**src/rtl/imm_gen_pipe_pkg.sv**
```systemverilog
// Shared opcodes, format codes, FSM states and the stored entry layout for the
// immediate-generation stage. Entry fields are sized for the widest XLEN.
package imm_pkg;

    localparam int XLEN_MAX = 64;

    localparam logic [6:0] OPC_LOAD   = 7'b0000011;
    localparam logic [6:0] OPC_OP_IMM = 7'b0010011;
    localparam logic [6:0] OPC_JALR   = 7'b1100111;
    localparam logic [6:0] OPC_STORE  = 7'b0100011;
    localparam logic [6:0] OPC_BRANCH = 7'b1100011;
    localparam logic [6:0] OPC_LUI    = 7'b0110111;
    localparam logic [6:0] OPC_AUIPC  = 7'b0010111;
    localparam logic [6:0] OPC_JAL    = 7'b1101111;
    localparam logic [6:0] OPC_SYSTEM = 7'b1110011;

    typedef enum logic [2:0] {
        FMT_NONE = 3'd0,
        FMT_I    = 3'd1,
        FMT_S    = 3'd2,
        FMT_B    = 3'd3,
        FMT_U    = 3'd4,
        FMT_J    = 3'd5,
        FMT_SH   = 3'd6,
        FMT_CSR  = 3'd7
    } fmt_e;

    typedef enum logic [1:0] {
        ST_EMPTY = 2'd0,
        ST_ONE   = 2'd1,
        ST_TWO   = 2'd2
    } state_e;

    typedef struct packed {
        logic [31:0]         instr;
        logic [XLEN_MAX-1:0] pc;
        logic [XLEN_MAX-1:0] imm;
        fmt_e                fmt;
        logic [XLEN_MAX-1:0] target;
        logic                unknown;
    } entry_t;

endpackage

```
**src/rtl/imm_gen_pipe_if.sv**
```systemverilog
// Fetch-side and execute-side handshake bundle of the immediate-generation stage.
// master drives instructions in and accepts results; slave is the stage itself.
interface imm_gen_pipe_if #(
    parameter int XLEN = 32
);
    import imm_pkg::*;

    logic            in_valid;
    logic            in_ready;
    logic [31:0]     in_instr;
    logic [XLEN-1:0] in_pc;
    logic            out_valid;
    logic            out_ready;
    logic [31:0]     out_instr;
    logic [XLEN-1:0] out_pc;
    logic [XLEN-1:0] out_imm;
    fmt_e            out_fmt;
    logic [XLEN-1:0] out_target;
    logic            out_unknown;

    modport master (
        output in_valid, in_instr, in_pc, out_ready,
        input  in_ready, out_valid, out_instr, out_pc, out_imm, out_fmt,
               out_target, out_unknown
    );

    modport slave (
        input  in_valid, in_instr, in_pc, out_ready,
        output in_ready, out_valid, out_instr, out_pc, out_imm, out_fmt,
               out_target, out_unknown
    );
endinterface

```
**src/rtl/imm_gen_pipe_decode.sv**
```systemverilog
// Combinational RV32I immediate decoder: opcode -> format, extended immediate, unknown.
// Build macro IMM_ZICSR_EN adds the CSR-immediate (uimm) format for SYSTEM opcodes.
module imm_decode
    import imm_pkg::*;
#(
    parameter int XLEN = 32
) (
    input  logic [31:0]     i_instr,
    output fmt_e            o_fmt,
    output logic [XLEN-1:0] o_imm,
    output logic            o_unknown
);

    logic [2:0]         w_funct3;
    logic signed [11:0] w_imm_i;
    logic signed [11:0] w_imm_s;
    logic signed [12:0] w_imm_b;
    logic signed [31:0] w_imm_u;
    logic signed [20:0] w_imm_j;

    assign w_funct3 = i_instr[14:12];
    assign w_imm_i  = i_instr[31:20];
    assign w_imm_s  = {i_instr[31:25], i_instr[11:7]};
    assign w_imm_b  = {i_instr[31], i_instr[7], i_instr[30:25], i_instr[11:8], 1'b0};
    assign w_imm_u  = {i_instr[31:12], 12'b0};
    assign w_imm_j  = {i_instr[31], i_instr[19:12], i_instr[20], i_instr[30:21], 1'b0};

    always_comb begin
        o_fmt     = FMT_NONE;
        o_imm     = '0;
        o_unknown = 1'b0;
        unique case (i_instr[6:0])
            OPC_OP_IMM: begin
                if (w_funct3 == 3'b001 || w_funct3 == 3'b101) begin
                    o_fmt = FMT_SH;
                    // RV64 shifts carry a 6-bit shamt; bit 25 is funct7 on RV32
                    if (XLEN == 64) o_imm = XLEN'(i_instr[25:20]);
                    else            o_imm = XLEN'(i_instr[24:20]);
                end else begin
                    o_fmt = FMT_I;
                    o_imm = XLEN'(w_imm_i);
                end
            end
            OPC_LOAD, OPC_JALR: begin
                o_fmt = FMT_I;
                o_imm = XLEN'(w_imm_i);
            end
            OPC_STORE: begin
                o_fmt = FMT_S;
                o_imm = XLEN'(w_imm_s);
            end
            OPC_BRANCH: begin
                o_fmt = FMT_B;
                o_imm = XLEN'(w_imm_b);
            end
            OPC_LUI, OPC_AUIPC: begin
                o_fmt = FMT_U;
                o_imm = XLEN'(w_imm_u);
            end
            OPC_JAL: begin
                o_fmt = FMT_J;
                o_imm = XLEN'(w_imm_j);
            end
`ifdef IMM_ZICSR_EN
            OPC_SYSTEM: begin
                if (w_funct3[2]) begin
                    o_fmt = FMT_CSR;
                    o_imm = XLEN'(i_instr[19:15]);
                end else begin
                    o_unknown = 1'b1;
                end
            end
`endif
            default: o_unknown = 1'b1;
        endcase
    end

endmodule

```
**src/rtl/imm_gen_pipe.sv**
```systemverilog
// Registered immediate-generation stage: decode at input, pc-relative target add,
// two-entry skid buffer. Build macro IMM_ZICSR_EN enables CSR-immediate decoding.
module imm_gen_pipe
    import imm_pkg::*;
#(
    parameter int XLEN = 32
) (
    input  logic          clk,
    input  logic          rst,
    input  logic          flush,
    imm_gen_pipe_if.slave bus
);

    function automatic logic [XLEN-1:0] add_wrap(input logic [XLEN-1:0] a,
                                                 input logic [XLEN-1:0] b);
        return a + b;
    endfunction

    fmt_e            w_fmt_p0;
    logic [XLEN-1:0] w_imm_p0;
    logic            w_unknown_p0;
    logic            w_pcrel_p0;
    entry_t          w_entry_p0;
    logic            w_in_fire;
    logic            w_out_fire;

    state_e          r_state;
    logic            r_out_valid;
    logic            r_in_ready;
    entry_t          r_out_p1;
    entry_t          r_skid_p1;

    imm_decode #(.XLEN(XLEN)) u_decode (
        .i_instr   (bus.in_instr),
        .o_fmt     (w_fmt_p0),
        .o_imm     (w_imm_p0),
        .o_unknown (w_unknown_p0)
    );

    // p0: decoded entry built combinationally from the incoming instruction
    assign w_pcrel_p0 = (w_fmt_p0 == FMT_B) || (w_fmt_p0 == FMT_J) ||
                        (bus.in_instr[6:0] == OPC_AUIPC);

    always_comb begin
        w_entry_p0         = '0;
        w_entry_p0.instr   = bus.in_instr;
        w_entry_p0.pc      = XLEN_MAX'(bus.in_pc);
        w_entry_p0.imm     = XLEN_MAX'(w_imm_p0);
        w_entry_p0.fmt     = w_fmt_p0;
        w_entry_p0.target  = w_pcrel_p0 ? XLEN_MAX'(add_wrap(bus.in_pc, w_imm_p0)) : '0;
        w_entry_p0.unknown = w_unknown_p0;
    end

    assign w_in_fire  = bus.in_valid & r_in_ready;
    assign w_out_fire = r_out_valid & bus.out_ready;

    // p1: output register plus skid slot; in_ready depends only on held state
    always_ff @(posedge clk) begin
        if (rst) begin
            r_state     <= ST_EMPTY;
            r_out_valid <= 1'b0;
            r_in_ready  <= 1'b1;
            r_out_p1    <= '0;
            r_skid_p1   <= '0;
        end else if (flush) begin
            r_state     <= ST_EMPTY;
            r_out_valid <= 1'b0;
            r_in_ready  <= 1'b1;
        end else begin
            unique case (r_state)
                ST_EMPTY: begin
                    if (w_in_fire) begin
                        r_out_p1    <= w_entry_p0;
                        r_out_valid <= 1'b1;
                        r_state     <= ST_ONE;
                    end
                end
                ST_ONE: begin
                    if (w_in_fire && !w_out_fire) begin
                        r_skid_p1  <= w_entry_p0;
                        r_in_ready <= 1'b0;
                        r_state    <= ST_TWO;
                    end else if (w_in_fire && w_out_fire) begin
                        r_out_p1 <= w_entry_p0;
                    end else if (w_out_fire) begin
                        r_out_valid <= 1'b0;
                        r_state     <= ST_EMPTY;
                    end
                end
                ST_TWO: begin
                    if (w_out_fire) begin
                        r_out_p1   <= r_skid_p1;
                        r_in_ready <= 1'b1;
                        r_state    <= ST_ONE;
                    end
                end
                default: begin
                    r_state     <= ST_EMPTY;
                    r_out_valid <= 1'b0;
                    r_in_ready  <= 1'b1;
                end
            endcase
        end
    end

    assign bus.in_ready    = r_in_ready;
    assign bus.out_valid   = r_out_valid;
    assign bus.out_instr   = r_out_p1.instr;
    assign bus.out_pc      = r_out_p1.pc[XLEN-1:0];
    assign bus.out_imm     = r_out_p1.imm[XLEN-1:0];
    assign bus.out_fmt     = r_out_p1.fmt;
    assign bus.out_target  = r_out_p1.target[XLEN-1:0];
    assign bus.out_unknown = r_out_p1.unknown;

    if (XLEN < XLEN_MAX) begin : g_narrow
        logic w_unused_hi;
        assign w_unused_hi = ^{r_out_p1.pc[XLEN_MAX-1:XLEN],
                               r_out_p1.imm[XLEN_MAX-1:XLEN],
                               r_out_p1.target[XLEN_MAX-1:XLEN]};
    end

endmodule
```
**src/flat_wrapper.sv**
```systemverilog
// flat-port wrapper written by rule: the top's interface ports become plain ports
module imm_gen_pipe_flat import imm_pkg::*;
#(
    parameter int XLEN = 32
)
  (clk, rst, flush, bus_in_valid, bus_in_instr, bus_in_pc, bus_out_ready, bus_in_ready, bus_out_valid, bus_out_instr, bus_out_pc, bus_out_imm, bus_out_fmt, bus_out_target, bus_out_unknown);
  imm_gen_pipe_if #(.XLEN(XLEN)) bus_i ();
  input  logic clk;
  input  logic rst;
  input  logic flush;
  input wire logic [$bits(bus_i.in_valid)-1:0] bus_in_valid;
  input wire logic [$bits(bus_i.in_instr)-1:0] bus_in_instr;
  input wire logic [$bits(bus_i.in_pc)-1:0] bus_in_pc;
  input wire logic [$bits(bus_i.out_ready)-1:0] bus_out_ready;
  output wire logic [$bits(bus_i.in_ready)-1:0] bus_in_ready;
  output wire logic [$bits(bus_i.out_valid)-1:0] bus_out_valid;
  output wire logic [$bits(bus_i.out_instr)-1:0] bus_out_instr;
  output wire logic [$bits(bus_i.out_pc)-1:0] bus_out_pc;
  output wire logic [$bits(bus_i.out_imm)-1:0] bus_out_imm;
  output wire logic [$bits(bus_i.out_fmt)-1:0] bus_out_fmt;
  output wire logic [$bits(bus_i.out_target)-1:0] bus_out_target;
  output wire logic [$bits(bus_i.out_unknown)-1:0] bus_out_unknown;
  assign bus_i.in_valid = bus_in_valid;
  assign bus_i.in_instr = bus_in_instr;
  assign bus_i.in_pc = bus_in_pc;
  assign bus_i.out_ready = bus_out_ready;
  assign bus_in_ready = bus_i.in_ready;
  assign bus_out_valid = bus_i.out_valid;
  assign bus_out_instr = bus_i.out_instr;
  assign bus_out_pc = bus_i.out_pc;
  assign bus_out_imm = bus_i.out_imm;
  assign bus_out_fmt = bus_i.out_fmt;
  assign bus_out_target = bus_i.out_target;
  assign bus_out_unknown = bus_i.out_unknown;
  imm_gen_pipe #(.XLEN(XLEN)) u_core (.clk(clk), .rst(rst), .flush(flush), .bus(bus_i));
endmodule
```
**config.mk**
```make
export PLATFORM = asap7
export DESIGN_NAME = imm_gen_pipe_flat
export DESIGN_NICKNAME = d
export VERILOG_FILES = /design/src/rtl/imm_gen_pipe_pkg.sv /design/src/rtl/imm_gen_pipe_if.sv /design/src/rtl/imm_gen_pipe_decode.sv /design/src/rtl/imm_gen_pipe.sv /design/src/flat_wrapper.sv
export SDC_FILE = /design/constraint.sdc
export NUM_CORES = 1
export LEC_CHECK = 0
export ABC_AREA = 1
export ABC_CLOCK_PERIOD_IN_PS = 505
export BUFFER_PORTS_ARGS = -buffer_cell BUFx2_ASAP7_75t_R
export CAP_MARGIN = 20
export CORE_ASPECT_RATIO = 0.7
export CORE_MARGIN = 1
export CORE_UTILIZATION = 54
export CORNER = TC
export DETAILED_ROUTE_END_ITERATION = 10
export GPL_ROUTABILITY_DRIVEN = 0
export PLACE_DENSITY = 0.85
export SYNTH_ARGS = -nofsm -noshare
export SYNTH_HDL_FRONTEND = slang
export SYNTH_HIERARCHICAL = 1
export SYNTH_MINIMUM_KEEP_SIZE = 0
export SYNTH_SLANG_ARGS = --single-unit
```
**constraint.sdc**
```tcl
# times in ps, capacitances in fF
create_clock -name clk -period 505 [get_ports clk]
set_input_delay 151.5 -clock clk [delete_from_list [all_inputs] [get_ports clk]]
set_output_delay 151.5 -clock clk [all_outputs]
set_load 1 [all_outputs]
```
==> flow_metrics.env, run 1 <==
export IMPL_criticalPathCategory="in2reg"
export IMPL_max_slew_margin_rel_pct=41.6
export IMPL_fill_cells=2235
export IMPL_ctsHtreeMaxLevel=1
export IMPL_syn_nets=2109
export IMPL_synthArstFlopShare_pct=0
export IMPL_cp_end_kind="flip-flop"
export IMPL_cp_depth=20
export IMPL_io_pins=203
export IMPL_die_h_um=19.9
export IMPL_mostFrequentLayoutCells="268 x DFFHQNx1, 242 x OA21x2, 236 x INVx1"
export IMPL_cp_arrival_ps=565
export IMPL_min_path_type="reg2reg"
export IMPL_period_minus_slack_ps=501
export IMPL_clock_skew_ps=6.20
export IMPL_ir_drop_uv=2360
export IMPL_n_antenna_cell=0
export IMPL_clk_pin_slew_ps=17
export IMPL_num_vias=18900
export IMPL_layout_drive_gt1_share_pct=40.9
export IMPL_place_area_um2=273
export IMPL_slew_viol_final=0
export IMPL_grt_use_total_pct=12.4
export IMPL_min_path_cells=1
export IMPL_rows=65
export IMPL_rsz0062_at_grt="yes"
export IMPL_cts_root_buf="BUFx8"
export IMPL_final_util_pct=62.8
export IMPL_drt_wl_total_mm=5.77
export IMPL_area_growth_pct=13.7
export IMPL_cts_buffers_inserted=15
export IMPL_ctsHoldBuffers=0
export IMPL_critPathRequiredTime_ps=569
export IMPL_synth_flop_cell="DFFHQNx1"
export IMPL_syn_area_um2=247
export IMPL_clock_fmax_mhz=2000
export IMPL_finalSetupViolations=0
export IMPL_p_total_uw=1430
export IMPL_synthCells=2039
export IMPL_reg2reg_depth=10
export IMPL_outcome="completed"
export IMPL_dp_slack_ps=-83.7
export IMPL_initial_core_util_pct=55.2
export IMPL_slowest_delay_ps=38
export IMPL_synthTopCellsByArea="DFFHQNx1 32%, OA21x2 10%, AOI21x1 9.0%"
export IMPL_grt_pass1_wl_mm=8.81
export IMPL_worstPathCellList="BUFx3 -> NAND2x2 -> NOR2x2 -> NAND2x2 -> NAND2x2 -> OAI21x1 -> BUFx6f -> BUFx12f -> NAND2x2 -> XNOR2x2 -> NOR2x2 -> NAND2x2 -> BUFx3 -> OAI21x1 -> INVx1 -> OAI21x1 -> AND2x2 -> OAI21x1 -> NAND2x1 -> AOI21x1"
export IMPL_post_dp_hpwl_mm=4.46
export IMPL_clock_latency_ps=83
export IMPL_ys_seq_area_share_pct=31.7
export IMPL_die_w_um=27.6
export IMPL_grt_pass1_vias=17000
export IMPL_fin_ws_ps=4.19
export IMPL_multiInputGateArea_um2=146
export IMPL_detail_route_wl_per_cell_um=2.33
export IMPL_path_common_cell="NAND2x2"
export IMPL_synth_avg_cell_area_um2=0.121
export IMPL_grt_overflow=0
export IMPL_cpLargestDelayFamily="simple AND/OR/NAND/NOR gates"
export IMPL_clock_sinks=268
export IMPL_yosysUniqueCellTypes=39
export IMPL_grt_max_degree=67
export IMPL_slowest_stage="XNOR2x2"
export IMPL_power_leakage_uw=0.279
export IMPL_final_period_utilization_pct=99.2
export IMPL_max_slew_worst_pin_slew_ps=187
export IMPL_critPathBufInv=5
export IMPL_cp_max_fo=7
export IMPL_core_area_um2=447
export IMPL_routed_via_density=7.62
export IMPL_yosys_warnings=34
export IMPL_synth_top_area_share_pct=31.7
export IMPL_first_iter_violations=514
export IMPL_finalNetCount=2377
export IMPL_register_area_um2=78.1
export IMPL_drv_cap=0
export IMPL_start_kind="input port"
export IMPL_portBuffers=202
export IMPL_postRouteAntennaNets=0
export IMPL_cts_tree="built"
export IMPL_hold_violations=0
export IMPL_powerDensity_nw_per_um2=5100
export IMPL_final_design_area_no_fill_um2=281
export IMPL_synth_seq_cells=268
export IMPL_clock_path_buffers=3
export IMPL_drc=0
export IMPL_final_common_cell="DFFHQNx1"
export IMPL_dieArea_um2=548
export IMPL_synth_largest_area_cell="DFFHQNx1"
export IMPL_firstDrtPassIters=4
[per-stage QoR]
| step | setup TNS [ps] | cells | hold WS, ps |
|---|---|---|---|
| after global placement | -3608 | 2444 | 54.5 |
| after floorplan | -567 | 2039 | 53.4 |
| after detailed placement | -3946 | 2444 | 54.9 |
| final | 0 | 2476 | 54.4 |
| after global routing | -3.43 | 2476 | 55.9 |
| after CTS | 0 | 2468 | 54.9 |
[synthesized netlist by cell type (2+ instances only)]
master and n:
OA21x2 242, NAND2x2 34, XNOR2x1 6, NAND3x1 14, BUFx12f 10, AOI21x1 191, BUFx6f 3, INVx1 247
NOR2x2 11, NOR3x1 6, AND2x2 23, DFFHQNx1 268, BUFx3 44, OR3x1 3, OA211x2 100, XNOR2x2 21
AOI221x1 2, BUFx2 78, NOR2x1 213, INVx2 7, NAND2x1 193, AND2x4 3, OAI21x1 87, AND3x1 7
BUFx4f 8, INVx3 6, XOR2x2 28, AO21x1 172, BUFx4 2
[flip-flops by register name, summed over array words and instances, names as in the netlist]
name,cells
u_core/bus.in_ready,1
u_core/bus.out_fmt,3
u_core/bus.out_instr,32
u_core/bus.out_valid,1
u_core/r_state,2
u_core/bus.out_unknown,1
u_core/r_skid_p1,132
u_core/bus.out_pc,32
u_core/bus.out_imm,32
u_core/bus.out_target,32
[worst register-to-register path, stage by stage (launching register included)]
cell,delay (ps)
DFFHQNx1,58
INVx3,13
AND2x4,21
INVx2,9
AND3x1,34
AND3x1,34
AND2x4,26
INVx6,22
BUFx3,82
NAND2x1,22
OA211x2,28
[worst paths after layout]
| path | startpoint | slack, ps | to |
|---|---|---|---|
| worst min register to register | u_core/r_skid_p1[98] | 54 | u_core/r_skid_p1[98] |
| worst max register to register | u_core/bus.out_valid | 140 | u_core/r_skid_p1[140] |
| worst max-delay path | bus_in_instr[0] | 4 | u_core/bus.out_target[18] |
| worst min-delay path | u_core/r_skid_p1[98] | 54 | u_core/r_skid_p1[98] |
[where the power goes]
part	internal [uW]	switching (uW)	total, uW	leakage, uW
Combinational	142	161	303	0.211
Clock	224	219	443	0.00850
Sequential	672	13.8	686	0.0595
Total	1040	393	1430	0.279
[cell type report]
cell class,instances,share of cell area [%]
multi-input combinational,1365,51.8
clock inverter,2,0.0779
tap,163,1.69
inverter,260,4.29
sequential,268,27.8
timing repair buffer,397,12.4
clock buffer,21,1.91
[kinds of logic (layout without fill, tap and decap cells)]
group | after synthesis | after routing | share of synthesized area [%]
xor+xnor | 56 | 56 | 3.68
simple gates | 510 | 510 | 19.9
fa+ha+maj | 2 | 2 | 0.136
flops | 268 | 268 | 31.7
compound gates | 797 | 797 | 34.3
buf+inv | 406 | 680 | 10.3
[routing by layer]
layer / vias to the layer above / GRT usage [%] / routed length (um)
M1: 7178 / - / -
M2: 10200 / 31.3 / 2230
M3: 1371 / 23.7 / 2610
M4: 164 / 3.31 / 745
M5: 0 / 2.14 / 174
M6: 0 / 0 / 0
M7: - / 0 / 0
[what timing repair did]
action | in CTS | in global routing
setup buffers | 1 | 9
endpoints found under the setup margin | 1 | 28
pin swaps | 0 | 40
gates resized for setup | 0 | 25
No activity file was read; power rests on OpenSTA's default activity.
==> run 2: changes to the inputs <==
- ABC_AREA: 1 -> unset
==> run 2 against run 1 <==
Against the previous run:
- the run now ends with slew limit, setup timing unresolved
- flip-flop and latch count unchanged
- final area fell by 7.6%
- register-to-register slack lost 140 ps
- largest cell class unchanged
- largest power group unchanged
==> flow_metrics.env, run 2 <==
export IMPL_outcome="complete, but fails checks"
export IMPL_violations="slew limit, setup timing"
export IMPL_internal_power_uw=1020
export IMPL_cp_max_fo=4
export IMPL_whs_ps=58.1
export IMPL_r2r_end="u_core/bus.out_imm[21]"
export IMPL_cpLargestDelayFamily="compound AO/OA/AOI/OAI gates"
export IMPL_rr_startpoint="u_core/r_state[1]"
export IMPL_ys_seq_area_share_pct=34.7
export IMPL_hold_violations=0
export IMPL_clock_latency_ps=84
export IMPL_place_area_um2=250
export IMPL_cp_arrival_ps=578
export IMPL_grt_pass1_wl_mm=8.32
export IMPL_portBuffers=202
export IMPL_dp_cells=2042
export IMPL_yosysMostFrequentCell="DFFHQNx1"
export IMPL_die_w_um=26.4
export IMPL_clock_skew_ps=7.04
export IMPL_mostFrequentLayoutCells="268 x DFFHQNx1, 260 x OA211x2, 228 x NAND2x1"
export IMPL_m4_length_um=730
export IMPL_clock_path_buffers=3
export IMPL_detail_route_wl_per_cell_um=2.66
export IMPL_finalSetupViolations=22
export IMPL_critPathRequiredTime_ps=566
export IMPL_initial_core_util_pct=55.3
export IMPL_p_total_uw=1390
export IMPL_wl_m2_mm=2.09
export IMPL_min_path_type="reg2reg"
export IMPL_ctsHtreeMaxLevel=1
export IMPL_fin_cells=2084
export IMPL_min_delay_start="u_core/bus.out_imm[4]"
export IMPL_fin_ws_ps=-11.5
export IMPL_p_comb_share_pct=18.8
export IMPL_reg2reg_depth=5
export IMPL_slowest_stage="OR4x1"
export IMPL_synthArstFlopShare_pct=0
export IMPL_postRouteAntennaNets=0
export IMPL_synth_seq_cells=268
export IMPL_max_slew_margin_rel_pct=-47.4
export IMPL_rows=62
export IMPL_cp_depth=15
export IMPL_grt_pass1_vias=15300
export IMPL_grt_use_total_pct=12.6
export IMPL_post_dp_hpwl_mm=4.02
export IMPL_yosys_warnings=34
export IMPL_worstPathCellList="BUFx6f -> BUFx6f -> AND4x2 -> AO21x1 -> AO22x2 -> INVx2 -> FAx1 -> AO21x1 -> AOI211x1 -> OR4x1 -> AND3x4 -> XNOR2x1 -> OR3x1 -> OA211x2 -> AOI211x1"
export IMPL_min_delay_worst_endpoint="u_core/bus.out_imm[4]"
export IMPL_drt_wl_total_mm=5.54
export IMPL_period_minus_slack_ps=516
export IMPL_n_antenna_cell=0
export IMPL_routed_via_density=8.44
export IMPL_dp_slack_ps=-104
export IMPL_r2r_setup_slack_ps=-4
export IMPL_clk_pin_slew_ps=18
export IMPL_area_growth_pct=15.2
export IMPL_wl_m3_mm=2.51
export IMPL_firstDrtPassIters=6
export IMPL_final_design_area_no_fill_um2=260
export IMPL_criticalPathCategory="in2reg"
export IMPL_min_path_cells=1
export IMPL_clockPowerShare_pct=31.9
export IMPL_core_area_um2=408
export IMPL_clock_fmax_mhz=1940
export IMPL_clock_sinks=268
export IMPL_synthCells=1695
export IMPL_num_vias=17600
export IMPL_yosysUniqueCellTypes=44
export IMPL_synth_flop_cell="DFFHQNx1"
export IMPL_final_common_cell="DFFHQNx1"
export IMPL_io_pins=203
export IMPL_slew_viol_final=105
export IMPL_synth_common_cells="268 x DFFHQNx1, 260 x OA211x2, 228 x NAND2x1"
export IMPL_p_switching_uw=373
export IMPL_synthTopCellsByArea="DFFHQNx1 35%, OA211x2 13%, AOI211x1 9.0%"
export IMPL_syn_nets=1765
export IMPL_sw_frac_of_total_pct=26.8
export IMPL_ctsHoldBuffers=0
export IMPL_drc=0
export IMPL_synth_avg_cell_area_um2=0.133
export IMPL_syn_area_um2=225
export IMPL_top_layer_used="M7"
export IMPL_cts_root_buf="BUFx8"
export IMPL_synth_largest_area_cell="DFFHQNx1"
export IMPL_synth_top_area_share_pct=34.7
export IMPL_die_h_um=19.1
export IMPL_grt_max_degree=159
export IMPL_max_slew_worst_pin_slew_ps=472
export IMPL_layout_drive_gt1_share_pct=47.8
export IMPL_powerDensity_nw_per_um2=5360
export IMPL_start_kind="input port"
export IMPL_largest_reg_flops=132
export IMPL_cts_tree="built"
export IMPL_cts_buffers_inserted=15
export IMPL_power_leakage_uw=0.253
export IMPL_dieArea_um2=504
export IMPL_ir_drop_uv=3010
export IMPL_drv_cap=0
export IMPL_finalNetCount=2023
export IMPL_first_iter_violations=508
export IMPL_regMostFlops="u_core/r_skid_p1"
export IMPL_final_period_utilization_pct=102
export IMPL_cp_end_kind="flip-flop"
export IMPL_rsz0062_at_grt="yes"
export IMPL_critPathBufInv=3
export IMPL_grt_overflow=0
export IMPL_slowest_delay_ps=55
export IMPL_seqPwrFrac_pct=49.4
run 2: changes by cell type after synthesis, moves of 35 or more:
cell / previous run / this run
NAND2x1: 193 / 228
OA211x2: 100 / 260
BUFx2: 78 / 133
NOR2x1: 213 / 26
AO21x1: 172 / 67
AOI21x1: 191 / 10
AOI211x1: 1 / 116
OA21x2: 242 / 49
INVx1: 247 / 167
OAI21x1: 87 / 17
run 2: metal layers:
layer	vias to the layer above	track usage [%]
M7	-	0
M6	2	0
M5	4	2.81
M4	203	3.98
M3	1477	23.5
M2	9429	31.6
M1	6478	-
run 2: layout make-up:
class | count | area (um2)
fillers | 1846 | 148
inverters | 167 | 7.38
flip-flops and latches | 268 | 78.1
clock inverters | 4 | 0.612
multi-input cells | 1106 | 130
repair buffers | 395 | 35.1
clock buffers | 20 | 5.22
well taps | 124 | 3.62
run 2: metrics by stage:
stage                     util, %  TNS, ps
final                        63.7    -59.4
after global routing         63.7    -49.5
after CTS                    63.3        0
after detailed placement     61.2    -4495
after global placement       61.2    -4204
after floorplan                 -    -2027
run 2: logic make-up (layout without fill, tap and decap cells):
family	count (synthesis)	count (layout)	share of synthesized area, %
xor+xnor	80	80	5.76
fa+ha+maj	13	13	0.790
buf+inv	321	586	8.57
compound gates	585	585	33.0
flops	268	268	34.7
simple gates	428	428	17.2
run 2: repair_timing:
item,4_1_cts,5_1_grt
setup buffers,11,8
gates resized for setup,36,17
setup endpoints to repair,28,13
pin swaps,23,42
run 2: worst max path at each step:
stage | from | to | slack (ps)
after floorplan | bus_in_instr[2] | u_core/bus.out_target[25] | -76
after global placement | bus_in_instr[2] | u_core/bus.out_target[14] | -96
after detailed placement | bus_in_instr[2] | u_core/bus.out_target[14] | -104
after CTS | bus_in_instr[0] | u_core/bus.out_target[14] | 0.2
after global routing | bus_in_instr[0] | u_core/bus.out_target[14] | -11
final | bus_in_instr[1] | u_core/bus.out_target[14] | -11
run 2: power groups by stage:
stage | clock [uW] | sequential [uW] | combinational, uW
global placement | 0 | 709 | 249
global route | 460 | 688 | 271
CTS | 444 | 689 | 256
floorplan | 0 | 707 | 173
detailed placement | 0 | 710 | 252
finish | 443 | 687 | 261
==> run 3: changes to the inputs <==
- SYNTH_HIERARCHICAL: 1 -> unset
- SYNTH_MINIMUM_KEEP_SIZE: 0 -> unset
==> run 3 against run 2 <==
Against the previous run:
- synthesized cell count is 16% higher
- clock power is 6.5% higher
- register-to-register slack better by 75 ps
- via count is 21% higher
- global-route usage is 1.4 points higher
- clock-buffer cell count is 4 higher
- the run ends with setup timing unresolved
- die area is 9.2% higher
- critical endpoint is now u_core.bus.out_target[26]
- non-clock buffer count is 86 higher
- largest power group unchanged
- wire length is 21% higher
- hold slack worse by 0.19 ps
- clock skew is 1.9 ps higher
- setup slack better by 6.0 ps
==> flow_metrics.env, run 3 <==
export IMPL_finalNetCount=2340
export IMPL_r2r_end="u_core.bus.out_pc[0]"
export IMPL_cp_depth=13
export IMPL_synthArstFlopShare_pct=0
export IMPL_regMostFlops="u_core.r_skid_p1"
export IMPL_finalSetupViolations=3
export IMPL_grt_overflow=0
export IMPL_final_common_cell="DFFHQNx1"
export IMPL_largest_reg_flops=132
export IMPL_mostFrequentLayoutCells="268 x DFFHQNx1, 262 x OA211x2, 239 x BUFx3"
export IMPL_drt_wl_total_mm=6.70
export IMPL_ys_seq_area_share_pct=31.5
export IMPL_final_period_utilization_pct=101
export IMPL_clock_sinks=268
export IMPL_slowest_delay_ps=52
export IMPL_synth_flop_cell="DFFHQNx1"
export IMPL_layout_drive_gt1_share_pct=46.7
export IMPL_core_area_um2=455
export IMPL_die_h_um=19.9
export IMPL_cts_root_buf="BUFx8"
export IMPL_violations="setup timing"
export IMPL_grt_max_degree=83
export IMPL_m2_usage_pct=34.3
export IMPL_synthCells=1960
export IMPL_yosysUniqueCellTypes=40
export IMPL_slowest_stage="AO221x2"
export IMPL_initial_core_util_pct=54.5
export IMPL_grt_use_total_pct=14.0
export IMPL_tns_ps=-9.43
export IMPL_start_kind="input port"
export IMPL_whs_ps=57.9
export IMPL_firstDrtPassIters=4
export IMPL_critPathBufInv=2
export IMPL_ir_drop_uv=2910
export IMPL_synthTopCellsByArea="DFFHQNx1 32%, OA211x2 12%, AOI211x1 7.6%"
export IMPL_worstPathCellList="BUFx4f -> AND2x4 -> AND3x4 -> AO221x2 -> BUFx2 -> AO33x2 -> OA211x2 -> AO211x2 -> AO221x1 -> AO21x2 -> AO211x2 -> OA211x2 -> AOI211x1"
export IMPL_yosysMostFrequentCell="DFFHQNx1"
export IMPL_io_pins=203
export IMPL_postRouteAntennaNets=0
export IMPL_critPathRequiredTime_ps=570
export IMPL_powerDensity_nw_per_um2=5090
export IMPL_cp_end_kind="flip-flop"
export IMPL_r2r_setup_slack_ps=71
export IMPL_synth_common_cells="268 x DFFHQNx1, 262 x OA211x2, 216 x NAND2x1"
export IMPL_syn_area_um2=248
export IMPL_max_slew_worst_pin_slew_ps=281
export IMPL_n_antenna_cell=0
export IMPL_die_w_um=27.6
export IMPL_rows=66
export IMPL_fin_ws_ps=-5.46
export IMPL_p_total_uw=1470
export IMPL_num_vias=21400
export IMPL_dieArea_um2=550
export IMPL_first_iter_violations=706
export IMPL_cts_buffers_inserted=15
export IMPL_detail_route_wl_per_cell_um=2.74
export IMPL_max_slew_margin_rel_pct=12.1
export IMPL_clock_fmax_mhz=1960
export IMPL_clk_pin_slew_ps=16
export IMPL_criticalPathCategory="in2reg"
export IMPL_clock_skew_ps=8.94
export IMPL_rsz0062_at_grt="yes"
export IMPL_final_util_pct=63.5
export IMPL_clock_latency_ps=90
export IMPL_drc=0
export IMPL_ctsHoldBuffers=0
export IMPL_cp_arrival_ps=576
export IMPL_cp_max_fo=9
export IMPL_m3_usage_pct=26.7
export IMPL_cts_tree="built"
export IMPL_routed_via_density=8.74
export IMPL_yosys_warnings=1
export IMPL_grt_pass1_vias=18400
export IMPL_hold_violations=0
export IMPL_area_growth_pct=16.6
export IMPL_drv_cap=0
export IMPL_period_minus_slack_ps=510
export IMPL_worstSetupStartpoint="bus_in_instr[5]"
export IMPL_synth_largest_area_cell="DFFHQNx1"
export IMPL_reg2reg_depth=7
export IMPL_grtUsagem4_pct=4.67
export IMPL_rr_startpoint="u_core.r_state[1]"
export IMPL_syn_nets=2029
export IMPL_post_dp_hpwl_mm=5.00
export IMPL_slew_viol_final=0
export IMPL_power_leakage_uw=0.285
export IMPL_min_path_type="reg2reg"
export IMPL_busiest_layer="M2"
export IMPL_cpLargestDelayFamily="compound AO/OA/AOI/OAI gates"
export IMPL_outcome="complete, but fails checks"
export IMPL_synth_avg_cell_area_um2=0.127
export IMPL_ctsHtreeMaxLevel=1
export IMPL_clock_path_buffers=3
export IMPL_critPathCapture="u_core.bus.out_target[26]"
export IMPL_portBuffers=202
export IMPL_grt_pass1_wl_mm=9.98
export IMPL_synth_top_area_share_pct=31.5
export IMPL_synth_seq_cells=268
run 3: cell types whose count changed in the layout (fill, tap and decap cells not counted), sizes merged, moves of 18 or more:
cell  delta
AO21    +42
AND3    +23
OA21    +24
XOR2    -24
AND2    +18
INV     +28
OR2     +23
AO32    +38
BUF     +90
run 3: how the worst min path moves through the flow:
| stage | startpoint | to | slack (ps) | cells past startpoint |
|---|---|---|---|---|
| floorplan | u_core.r_skid_p1[65] | u_core.r_skid_p1[65] | 56 | 1 |
| global placement | u_core.r_skid_p1[65] | u_core.r_skid_p1[65] | 57 | 1 |
| detailed placement | u_core.r_skid_p1[65] | u_core.r_skid_p1[65] | 58 | 1 |
| CTS | u_core.r_skid_p1[65] | u_core.r_skid_p1[65] | 58 | 1 |
| global route | u_core.bus.out_pc[20] | u_core.bus.out_pc[20] | 59 | 1 |
| finish | u_core.bus.out_imm[30] | u_core.bus.out_imm[30] | 58 | 1 |
run 3: logic make-up after synthesis:
group	Yosys count	synth area share, %
DFF	268	31.5
adders and majority gates	11	0.582
AOI/OAI and AO/OA	723	36.4
xor gates and xnor gates	48	3.10
buffers and inverters	385	9.05
and+or+nand+nor	525	19.4
run 3: report_power, final:
group          switching [uW]  internal, uW  total [uW]  leakage [uW]
Clock                     222           250         472       0.00941
Combinational             159           151         309         0.216
Sequential               19.4           671         690        0.0595
Total                     400          1070        1470         0.285
run 3: area by class of cell:
class                   instances  area [um2]
fillers                      2144         166
multi-input cells            1308         149
flip-flops and latches        268        78.1
repair buffers                481        42.6
inverters                     197        8.76
clock buffers                  24        6.01
well taps                     166        4.84
clock inverters                 1       0.146
run 3: timing repair:
action	4_1_cts	5_1_grt
gates cloned	0	5
pin swaps	9	22
resized for setup	24	29
setup endpoints to repair	24	17
setup buffers	2	7
run 3: through the flow:
step           setup WS, ps  area [um2]  cells
4_1_cts                1.22         287   2434
2_1_floorplan          -103         249   1960
5_1_grt               -4.32         289   2445
3_5_place_dp           -105         280   2407
3_3_place_gp          -96.6         280   2407
6_report              -5.46         289   2445
run 3: routing by layer:
metal	vias up	routed length, um
M1	7667	-
M2	11300	2270
M3	2123	3040
M4	247	1160
M5	8	229
M6	2	7
M7	-	1
